===== src/rtl/jtag_types_pkg.sv =====
// Shared JTAG types: instruction width, opcodes and the decoded DR-select bundle.
package jtag_types_pkg;

    localparam int IR_WIDTH = 5;

    typedef logic [IR_WIDTH-1:0] instr_t;

    localparam instr_t OP_EXTEST         = 5'b00000;
    localparam instr_t OP_IDCODE         = 5'b00001;
    localparam instr_t OP_SAMPLE_PRELOAD = 5'b00010;
    localparam instr_t OP_BYPASS         = 5'b11111;

    localparam instr_t IR_CAPTURE_PAT    = 5'b00001;

    typedef struct packed {
        logic bsr_sel;
        logic extest;
        logic idcode_sel;
        logic bypass_sel;
    } dr_sel_t;

endpackage


===== src/rtl/jtag_instr_decode.sv =====
// Combinational decode of the active instruction into data-register selects.
module jtag_instr_decode
    import jtag_types_pkg::*;
(
    input  instr_t  instr,
    output dr_sel_t sel
);

    always_comb begin
        // NOTE: default first so every path assigns sel and no latch is inferred.
        sel = '{bsr_sel: 1'b0, extest: 1'b0, idcode_sel: 1'b0, bypass_sel: 1'b1};
        case (instr)
            OP_EXTEST:         sel = '{bsr_sel: 1'b1, extest: 1'b1, idcode_sel: 1'b0, bypass_sel: 1'b0};
            OP_SAMPLE_PRELOAD: sel = '{bsr_sel: 1'b1, extest: 1'b0, idcode_sel: 1'b0, bypass_sel: 1'b0};
            OP_IDCODE:         sel = '{bsr_sel: 1'b0, extest: 1'b0, idcode_sel: 1'b1, bypass_sel: 1'b0};
            default:           ;
        endcase
    end

endmodule


===== src/rtl/jtag_ir_dr.sv =====
// JTAG IR shift/update stages, BYPASS and IDCODE data registers, and the TDO mux.
module jtag_ir_dr
    import jtag_types_pkg::*;
#(
    parameter logic [31:0] IDCODE_VALUE = 32'h1000_0001
) (
    input  logic   TCK,
    input  logic   TRST,
    input  logic   tdi,
    input  logic   test_reset,
    input  logic   ir_capture,
    input  logic   ir_shift,
    input  logic   ir_update,
    input  logic   dr_capture,
    input  logic   dr_shift,
    input  logic   bsr_tdo,
    output instr_t instr,
    output logic   bsr_sel,
    output logic   extest,
    output logic   tdo,
    output logic   tdo_en
);

    instr_t      ir_sr;
    logic        bypass_r;
    logic [31:0] id_sr;
    dr_sel_t     sel;

    jtag_instr_decode u_decode (
        .instr (instr),
        .sel   (sel)
    );

    // Strobes are one-hot from the TAP; the else-if chain only settles illegal overlap.
    always_ff @(posedge TCK or negedge TRST) begin
        if (!TRST) begin
            instr    <= OP_IDCODE;
            ir_sr    <= '0;
            bypass_r <= 1'b0;
            id_sr    <= '0;
        end else if (test_reset) begin
            // NOTE: non-blocking everywhere here so ir_update sees the pre-edge ir_sr.
            instr <= OP_IDCODE;
            ir_sr <= IR_CAPTURE_PAT;
        end else if (ir_capture || dr_capture) begin
            if (ir_capture) ir_sr <= IR_CAPTURE_PAT;
            if (dr_capture) begin
                if (sel.bypass_sel) bypass_r <= 1'b0;
                if (sel.idcode_sel) id_sr    <= IDCODE_VALUE;
            end
        end else if (ir_shift || dr_shift) begin
            if (ir_shift) ir_sr <= {tdi, ir_sr[IR_WIDTH-1:1]};
            if (dr_shift) begin
                if (sel.bypass_sel) bypass_r <= tdi;
                if (sel.idcode_sel) id_sr    <= {tdi, id_sr[31:1]};
            end
        end else if (ir_update) begin
            instr <= ir_sr;
        end
    end

    assign bsr_sel = sel.bsr_sel;
    assign extest  = sel.extest;
    assign tdo_en  = ir_shift | dr_shift;

    always_comb begin
        tdo = 1'b0;
        if (ir_shift) begin
            tdo = ir_sr[0];
        end else if (dr_shift) begin
            if (sel.bsr_sel)         tdo = bsr_tdo;
            else if (sel.idcode_sel) tdo = id_sr[0];
            else                     tdo = bypass_r;
        end
    end

endmodule


===== config.mk =====
export PLATFORM = ihp-sg13g2
export DESIGN_NAME = jtag_ir_dr
export DESIGN_NICKNAME = d
export VERILOG_FILES = /design/src/rtl/jtag_types_pkg.sv /design/src/rtl/jtag_instr_decode.sv /design/src/rtl/jtag_ir_dr.sv
export SDC_FILE = /design/constraint.sdc
export NUM_CORES = 1
export LEC_CHECK = 0
export BUFFER_PORTS_ARGS = -buffer_cell sg13g2_buf_1
export CAP_MARGIN = 20
export CORE_MARGIN = 24
export CORE_UTILIZATION = 50
export CTS_BUF_LIST = sg13g2_buf_4
export CTS_CLUSTER_SIZE = 6
export DETAILED_ROUTE_END_ITERATION = 6
export PLACE_DENSITY = 0.83
export SLEW_MARGIN = 0
export SYNTH_ARGS = -nofsm -noshare
export SYNTH_HDL_FRONTEND = slang
export SYNTH_SLANG_ARGS = --single-unit

===== constraint.sdc =====
create_clock -name TCK -period 1.5 [get_ports TCK]
set_input_delay 0.3 -clock TCK [delete_from_list [all_inputs] [get_ports TCK]]
set_output_delay 0.3 -clock TCK [all_outputs]
set_load 0.01 [all_outputs]

Yosys cells after proc, flatten, opt, wreduce, memory -nomap -nowiden
Index checks and enable logic that the tools add are counted.

word-level totals
  flip-flop bits (word level) = 43
  bits of input ports = 10
  logic and storage cells = 54

cells by class
  equality and inequality tests = 10
  muxes and demuxes = 26
  bitwise operators = 2
  reductions and logical operators = 12

operators by type and width
  operator            count
  $mux 32             6
  $mux 5              9
  $ne 2x2->1 const B  7
  $pmux 4 s3          1
  $reduce_and 6->1    2
  $mux 1              10
  $reduce_and 3->1    2
  $reduce_bool 2->1   3
  $reduce_bool 3->1   2
  $eq 5x1->1 const B  1
  $eq 5x2->1 const B  1
  $logic_not 5->1     1
  $ne 3x3->1 const B  1
  $logic_or 1x1->1    2
  $not 1->1           1
  $or 1x1->1          1

Depth between registers and ports, before layout
Gate-level depths: netlist (run 1).

  word-level depth = 6
  depth in mapped cells = 5
  depth with buffers taken out = 4

Cells and area by module
A second synthesis (run 1) with hierarchy kept.

second synthesis, totals
  cell total of the unflattened synthesis = 171
  area, all modules = 3668.7 µm²

modules (own cells, without submodules)
  module             times used  cells an instance  area an instance (µm²)  seq. area each (µm²)
  jtag_ir_dr         1           164                3596.1                  2106.5
  jtag_instr_decode  1           7                  72.6                    0.0

Worst setup path after synthesis (run 1)
OpenSTA, ideal clock, no wires.

  kind = input -> register
  start point = input dr_shift
  end point = register id_sr[28]
  setup time = 122 ps
  data arrival time = 910 ps
  setup slack = 468 ps
  stages on the path = 5
  cell sequence = nor2b_1 -> o21ai_1 -> nor2_2 -> buf_8 -> mux2_1

on the way
  longest elaborated chain between the ends = 3
  elaborated cells between the ends (all ways) = 5

RTL lines
  element                                                           line              text
  start, declared                                                   jtag_ir_dr.sv:15  input logic dr_shift,
  $logic_or 1x1->1                                                  jtag_ir_dr.sv:51  end else if (ir_shift || dr_shift) begin
  $ne 2x2->1 (no line) / $reduce_bool 2->1 (equally long branches)  --
  $reduce_and 6->1 (no line) *                                      --
  end signal, assigned                                              jtag_ir_dr.sv:55  if (sel.idcode_sel) id_sr <= {tdi, id_sr[31:1]};
  end, declared                                                     jtag_ir_dr.sv:26  logic [31:0] id_sr;

Every way passes the cells marked *; elsewhere a longest branch is shown, timed or not.
A chain may end at the register's enable or synchronous reset.

Final worst setup path (run 1)
  start point = register instr[2]
  end point = output tdo

on the way
  longest elaborated chain between the ends = 6
  elaborated cells between the ends (all ways) = 8

RTL lines
  element                                   line                     text
  start, declared                           jtag_ir_dr.sv:17         output instr_t instr,
  start signal, assigned                    jtag_ir_dr.sv:58         instr <= ir_sr;
  $eq 5x1->1, or another cell as far along  jtag_instr_decode.sv:12  case (instr)
  $pmux 4 s3 *                              jtag_instr_decode.sv:12
  $mux 1                                    jtag_ir_dr.sv:72         else if (sel.idcode_sel) tdo = id_sr[0];
  $mux 1 *                                  jtag_ir_dr.sv:71         if (sel.bsr_sel) tdo = bsr_tdo;
  $mux 1 *                                  jtag_ir_dr.sv:70         end else if (dr_shift) begin
  $mux 1 *                                  jtag_ir_dr.sv:68         if (ir_shift) begin
  end, declared                             jtag_ir_dr.sv:20         output logic tdo,

Marked as above.

==> results of run 1 <==
## cells in the mapped netlist, drive strengths merged
cell type / count
dfrbpq: 43
mux2: 34
and2: 32
nand2: 12
inv: 9
o21ai: 8
buf: 7
nand2b: 5
a21oi: 4
a21o: 3
nor2: 3
nor2b: 3
or2: 3
nor3: 2
nand3: 1
nand4: 1
nor4: 1
## sequential cells by signal (all words and copies together) (netlist names)
| register | count |
|---|---|
| id_sr | 32 |
| instr | 5 |
| ir_sr | 5 |
| bypass_r | 1 |
## layout make-up
cell class | instances | area, um2
sequential | 43 | 2110
clock buffer | 9 | 131
fill | 338 | 2800
inverter | 9 | 49.0
timing repair buffer | 36 | 265
clock inverter | 5 | 27.2
multi-input combinational | 112 | 1330
## stage by stage
step / area (um2) / std cells / setup slack [ns] / hold slack, ns
3_3_place_gp: 3750 / 200 / 0.220 / 0.290
3_5_place_dp: 3750 / 200 / 0.200 / 0.295
5_1_grt: 3900 / 214 / 0.0458 / 0.259
6_report: 3900 / 214 / 0.160 / 0.265
4_1_cts: 3900 / 214 / 0.139 / 0.256
2_1_floorplan: 3580 / 171 / 0.468 / 0.272
## layer usage
metal,up-vias,track usage (%),wire [um]
Metal1,686,-,-
Metal2,536,10.8,2570
Metal3,22,6.95,2300
Metal4,0,0,188
Metal5,-,0,0
## kinds of logic after synthesis
logic type	count (synthesis)	share of synthesized area, %
AND/OR/NAND/NOR	63	15.6
flip-flops	43	58.8
multiplexers	34	17.3
buffers and inverters	16	4.15
AO/OA/AOI/OAI	15	4.10
## path summary, 6_finish.rpt
path                               start       end  slack, ns
min in group asynchronous           TRST  ir_sr[1]       0.34
max in group asynchronous           TRST  id_sr[0]       0.77
worst max register to register  instr[2]  id_sr[0]       0.27
worst min-delay path                 tdi  ir_sr[4]       0.27
worst max-delay path            instr[2]       tdo       0.16
worst min register to register  ir_sr[3]  instr[3]       0.31
## power by group
group / switching (uW) / internal, uW / total [uW]
sequential: 6.10 / 1560 / 1570
clock: 248 / 230 / 478
combinational: 56.3 / 52.8 / 109
total: 310 / 1850 / 2160
## cells in the final DEF, fill, tap and decap left out
cell type  instances
dfrbpq_1          43
buf_1             34
and2_1            32
mux2_1            32
inv_1             14
nand2_1           12
buf_4              9
o21ai_1            8
nand2b_1           5
a21oi_1            4
or2_1              3
nor2b_1            3
a21o_1             3
nor2_1             2
mux2_2             2
buf_2              2
nor3_2             1
nor3_1             1
nand4_1            1
nand3_1            1
nor2_2             1
nor4_1             1
## worst max-delay path, delay by kind of cell, from the launching register on
family	cells	cell delay, ns
compound gates	2	0.22
buf+inv	1	0.11
flops	1	0.21
simple gates	2	0.28
==> flow_summary.yaml, run 1 <==
run_status:
  status: "completed"
layout:
  diodes: 0
  area_growth_pct: 9.02
  finish.net_count: 221
  drive_above_1_share_pct: 7.01
  utilization_pct: 58.2
yosys:
  yosysTopAreaCell: "dfrbpq_1"
  yosys-top-cells-area: "dfrbpq_1, mux2_1, and2_1"
  synth_cells: 171
  ys_seq_area_share_pct: 58.8
  synth_top_area_share_pct: 58.8
  yosys_warnings: 1
  synth.avg_cell_area_um2: 20.9
  syn_nets: 181
  synth.distinct_cells: 21
  synth_seq_cells: 43
  synth_area_mm2: 0.00358
timing:
  setup_viol: 0
  fin_crit_sh_pct: 89.3
  max_slew.worst_pin.slew_ns: 0.222
  clock.fmax_ghz: 0.746
  relSlewSlack_pct: 91.1
  fin_skew_ns: 0.00263
  hold_viol: 0
  drv_fanout: 0
  fin_crit_ns: 1.34
  slew_viol_final: 0
  rsz0062_at_grt: "no"
  final.setup.tns_ns: 0
setup_path:
  critPathKind: "reg -> out"
  critPathMaxFanout: 5
  cp-end-kind: "output pin"
  start_kind: "register"
  max_stage_delay_ns: 0.21
  worstPathArrival_ns: 1.04
  critPathRequiredTime_ns: 1.20
  path_cells: "nor3_2 > a21o_1 > nand4_1 > o21ai_1 > buf_1"
  cp_slowest_cell: "dfrbpq_1"
  r2r_cells: 5
clocking:
  cts-htree-levels: 3
  cts_buffer_depth: 2
  clkSinkCount: 43
  cts_resized: 0
  numCtsBuffers: 9
  clk-insertion-delay-late_ns: 0.22
  postCtsSetupBuffers: 0
  clk_pin_slew_worst_paths_ns: 0.04
  postCtsHoldBufs: 0
  cts_tree: "built"
  cts-root-buf: "buf_4"
global_routing:
  antenna_found_initial: 0
  grt_max_degree: 9
  grt_pass1_vias: 1375
  grtUsageTotal_pct: 4.33
  grt_first_pass_wirelength_um: 8350
  grt_overflow: 0
power_and_ir_drop:
  p_per_area_mw_per_mm2: 553
  ir_worst_vdd_v: 0.00305
  finalPower_uw: 2160
  p_leak_uw: 0.196
route:
  vias: 1244
  drc: 0
  drtPass1Iterations: 4
  wl_per_cell_um: 23.6
  wl_um: 5060
  drtIter0Drc: 103
  viasPerCell: 5.81
  antenna_left: 0
floorplanning:
  initial_core_util_pct: 53.4
  die_w_um: 133
  rows: 21
  coreArea_mm2: 0.00671
  die-height_um: 133
  taps: 0
  dieArea_mm2: 0.0176
  ios: 19
placed_design:
  io_buffers: 18
  dp_hpwl_um: 3880
  place_congestion: 0.535
flow_run:
  drv_cap: 0
hold_path:
  hp-class: "in -> reg"
  min_delay_path_depth: 3
(Power assumes the default switching activity.)
==> run 2, diff against run 1 <==
--- a/config.mk
+++ b/config.mk
@@ -12,6 +12,7 @@
 export CTS_BUF_LIST = sg13g2_buf_4
 export CTS_CLUSTER_SIZE = 6
 export DETAILED_ROUTE_END_ITERATION = 6
+export MAX_ROUTING_LAYER = Metal4
 export PLACE_DENSITY = 0.83
 export SLEW_MARGIN = 0
 export SYNTH_ARGS = -nofsm -noshare
==> flow_summary.yaml, run 2 (synthesized netlist as in run 1, its figures left out) <==
run_status:
  status: "completed"
hold_path:
  hold_path.startpoint: "tdi"
  hp-class: "in -> reg"
  holdPathEnd: "ir_sr[4]"
  min_delay_path_depth: 3
timing:
  holdWs_ns: 0.265
  drv_fanout: 0
  hold_viol: 0
  rsz0062_at_grt: "no"
  final.setup.tns_ns: 0
  slew_viol_final: 0
  max_slew.worst_pin.slew_ns: 0.218
  clock.fmax_ghz: 0.748
  relSlewSlack_pct: 91.3
  fin_crit_ns: 1.34
  fin_crit_sh_pct: 89.2
  fin_skew_ns: 0.00282
  setup_viol: 0
route:
  drc: 0
  wl_per_cell_um: 23.6
  viasPerCell: 5.79
  drtPass1Iterations: 4
  wl_um: 5050
  vias: 1239
  antenna_left: 0
  drtIter0Drc: 97
global_routing:
  grt_max_degree: 9
  grt_first_pass_wirelength_um: 8360
  grtUsageTotal_pct: 6.00
  grt_overflow: 0
  antenna_found_initial: 0
  grt_pass1_vias: 1380
floorplanning:
  coreArea_mm2: 0.00671
  dieArea_mm2: 0.0176
  ios: 19
  rows: 21
  initial_core_util_pct: 53.4
  die_w_um: 133
  taps: 0
  die-height_um: 133
placed_design:
  dp_hpwl_um: 3880
  place_congestion: 0.664
  io_buffers: 18
setup_path:
  timing.rr.start: "instr[2]"
  r2r_slack_ns: 0.27
  reg2reg_to: "id_sr[0]"
  critPathKind: "reg -> out"
  path_delay_family: "simple AND/OR/NAND/NOR gates"
  cp-end-kind: "output pin"
  r2r_cells: 5
  cp.depth: 5
  cp_num_buf_inv: 1
  path_cells: "nor3_2 > a21o_1 > nand4_1 > o21ai_1 > buf_1"
  max_stage_delay_ns: 0.21
  critPathRequiredTime_ns: 1.20
  critPathMaxFanout: 5
  worstPathArrival_ns: 1.04
  cp_slowest_cell: "dfrbpq_1"
  start_kind: "register"
power_and_ir_drop:
  p_per_area_mw_per_mm2: 553
  ir_worst_vdd_v: 0.00305
  p_leak_uw: 0.196
layout:
  drive_above_1_share_pct: 7.01
  seqCellArea_mm2: 0.00211
  finish.net_count: 221
  diodes: 0
  reg_top3: "id_sr: 32 flops, instr: 5 flops, ir_sr: 5 flops"
  largest_reg_flops: 32
  final_cell_mix: "dfrbpq_1, buf_1, and2_1, mux2_1, inv_1"
  multi_input_area_mm2: 0.00133
  largest_register: "id_sr"
  layout_commonest_cell: "dfrbpq_1"
  area_growth_pct: 9.02
  nFillCells: 338
clocking:
  cts_tree: "built"
  cts-root-buf: "buf_4"
  cts_resized: 0
  cts_buffer_depth: 2
  postCtsSetupBuffers: 0
  clk_pin_slew_worst_paths_ns: 0.04
  postCtsHoldBufs: 0
  cts-htree-levels: 3
  clk-insertion-delay-late_ns: 0.22
  numCtsBuffers: 9
  clkSinkCount: 43
flow_run:
  drv_cap: 0
## run 2: worst max-delay path by stage
| stage | endpoint | slack, ns | start |
|---|---|---|---|
| after global placement | id_sr[1] | 0.22 | dr_shift |
| after CTS | tdo | 0.14 | instr[2] |
| final | tdo | 0.16 | instr[2] |
| after detailed placement | id_sr[0] | 0.20 | dr_shift |
| after global routing | tdo | 0.05 | instr[2] |
| after floorplan | id_sr[28] | 0.47 | dr_shift |
## run 2: tightest hold or removal path: stages
cell	delay, ns
buf_1	0.07
nand2_1	0.04
a21oi_1	0.05
## run 2: per-stage QoR
step           cells  utilization, %  cell area (um2)  power (uW)  setup WS (ns)
2_1_floorplan    171               -             3580        1670          0.468
3_3_place_gp     200            55.9             3750        1700          0.220
3_5_place_dp     200            55.9             3750        1700          0.200
4_1_cts          214            58.2             3900        2170          0.139
5_1_grt          214            58.2             3900        2230         0.0458
6_report         214            58.2             3900        2160          0.162
## run 2: power breakdown
| group | switching, uW | internal, uW |
|---|---|---|
| combinational | 56.2 | 52.8 |
| clock | 248 | 230 |
| sequential | 6.06 | 1560 |
| total | 311 | 1850 |
## run 2: layout make-up
class	instances	share of cell area [%]
clock inverters	5	0.697
multi-input cells	112	34.0
flip-flops and latches	43	53.9
repair buffers	36	6.78
inverters	9	1.25
clock buffers	9	3.35
## run 2: per-layer routing
metal   GRT usage (%)  routed length [um]  part of all wire (%)  vias to the layer above
Metal3           6.91                2290                    45                       22
Metal4              0                 180                   3.6                        0
Metal1              -                   -                     -                      686
Metal2           10.8                2590                    51                      531
Metal5              -                   0                     0                        -
==> run 3, diff against run 2 <==
--- a/config.mk
+++ b/config.mk
@@ -7,6 +7,7 @@
 export LEC_CHECK = 0
 export BUFFER_PORTS_ARGS = -buffer_cell sg13g2_buf_1
 export CAP_MARGIN = 20
+export CORE_ASPECT_RATIO = 1.1
 export CORE_MARGIN = 24
 export CORE_UTILIZATION = 50
 export CTS_BUF_LIST = sg13g2_buf_4
@@ -14,6 +15,7 @@
 export DETAILED_ROUTE_END_ITERATION = 6
 export MAX_ROUTING_LAYER = Metal4
 export PLACE_DENSITY = 0.83
+export RECOVER_POWER = 100
 export SLEW_MARGIN = 0
 export SYNTH_ARGS = -nofsm -noshare
 export SYNTH_HDL_FRONTEND = slang
==> flow_summary.yaml, run 3 (synthesized netlist as in run 1, its figures left out) <==
placed_design:
  pre_cts_slack_ns: 0.203
  dp_hpwl_um: 3590
  place_congestion: 0.674
  placed_cell_area_mm2: 0.00377
  io_buffers: 18
setup_path:
  timing.rr.start: "instr[4]"
  r2r_cells: 5
  critPathKind: "reg -> out"
  critPathRequiredTime_ns: 1.20
  cp_num_buf_inv: 1
  worstPathArrival_ns: 1.09
  cp_slowest_cell: "dfrbpq_1"
  cp-end-kind: "output pin"
  r2r_slack_ns: 0.12
  cp.depth: 5
  path_cells: "nor3_2 > a21o_1 > nand4_1 > o21ai_1 > buf_1"
  crit_end: "tdo"
  path_delay_family: "simple AND/OR/NAND/NOR gates"
  critPathMaxFanout: 5
  reg2reg_to: "id_sr[11]"
  critPathLaunch: "instr[4]"
  start_kind: "register"
  max_stage_delay_ns: 0.20
route:
  vias: 1229
  wl_per_cell_um: 21.8
  drtPass1Iterations: 5
  antenna_left: 0
  drc: 0
  wl_um: 4680
  drtIter0Drc: 52
  viasPerCell: 5.72
floorplanning:
  rows: 22
  dieArea_mm2: 0.0176
  taps: 0
  initial_core_util_pct: 53.4
  die-height_um: 137
  ios: 19
  die_w_um: 129
  coreArea_mm2: 0.00671
timing:
  clock.fmax_ghz: 0.721
  fin_ws_ns: 0.113
  rsz0062_at_grt: "no"
  fin_skew_ns: 0.00230
  fin_crit_sh_pct: 92.5
  relSlewSlack_pct: 85.8
  hold_viol: 0
  max_slew.worst_pin.slew_ns: 0.357
  drv_fanout: 0
  setup_viol: 0
  fin_crit_ns: 1.39
  slew_viol_final: 0
  final.setup.tns_ns: 0
clocking:
  postCtsSetupBuffers: 0
  cts-root-buf: "buf_4"
  postCtsHoldBufs: 0
  cts-htree-levels: 3
  cts_tree: "built"
  clk_pin_slew_worst_paths_ns: 0.04
  cts_buffer_depth: 2
  clk-insertion-delay-late_ns: 0.23
  clkSinkCount: 43
  cts_resized: 0
  numCtsBuffers: 9
layout:
  multi_input_area_mm2: 0.00132
  layout_commonest_cell: "dfrbpq_1"
  largest_register: "id_sr"
  stdcell_area_mm2: 0.00391
  nFillCells: 342
  diodes: 0
  area_growth_pct: 9.07
  reg_top3: "id_sr: 32 flops, instr: 5 flops, ir_sr: 5 flops"
  drive_above_1_share_pct: 6.05
  utilization_pct: 58.3
  largest_reg_flops: 32
  finish.net_count: 222
  seqCellArea_mm2: 0.00211
  final_cell_mix: "dfrbpq_1, buf_1, and2_1, mux2_1, inv_1"
power_and_ir_drop:
  p_per_area_mw_per_mm2: 551
  p_leak_uw: 0.197
  ir_worst_vdd_v: 0.00831
global_routing:
  antenna_found_initial: 0
  grt_overflow: 0
  grtUsageTotal_pct: 5.74
  grt_pass1_vias: 1305
  grt_max_degree: 9
  grt_first_pass_wirelength_um: 7830
hold_path:
  hp-class: "in -> reg"
run_status:
  status: "completed"
flow_run:
  drv_cap: 0
run 3: per-layer routing:
layer | wire length [um] | GRT usage (%) | vias up
Metal2 | 2490 | 9.91 | 529
Metal5 | 0 | - | -
Metal3 | 2160 | 6.95 | 14
Metal1 | - | - | 686
Metal4 | 36 | 0 | 0
run 3: tightest hold or removal path, stage by stage:
cell and delay (ns):
buf_1 0.07, nand2_1 0.04, a21oi_1 0.05
run 3: cell type report:
| type | instances | area share (%) |
|---|---|---|
| sequential | 43 | 53.9 |
| multi-input combinational | 112 | 33.9 |
| timing repair buffer | 37 | 6.92 |
| clock buffer | 9 | 3.34 |
| inverter | 9 | 1.25 |
| clock inverter | 5 | 0.697 |
run 3: worst min path at each step:
stage,cells past startpoint,slack (ns),endpoint,start
finish,3,0.26,ir_sr[4],tdi
global route,3,0.28,ir_sr[4],tdi
CTS,3,0.25,ir_sr[4],tdi
detailed placement,2,0.29,instr[2],ir_sr[2]
global placement,2,0.29,instr[3],ir_sr[3]
floorplan,2,0.27,instr[1],ir_sr[1]
run 3: through the flow:
step | power (uW) | instances | hold WS [ns]
after global placement | 1700 | 201 | 0.289
after global routing | 2210 | 215 | 0.275
after floorplan | 1670 | 171 | 0.272
final | 2150 | 215 | 0.264
after CTS | 2170 | 215 | 0.254
after detailed placement | 1700 | 201 | 0.294
run 3: report_power, final:
part           total, uW  switching, uW  internal [uW]
sequential          1570           6.57           1560
clock                474            244            230
combinational        108           55.4           52.7
total               2150            306           1850
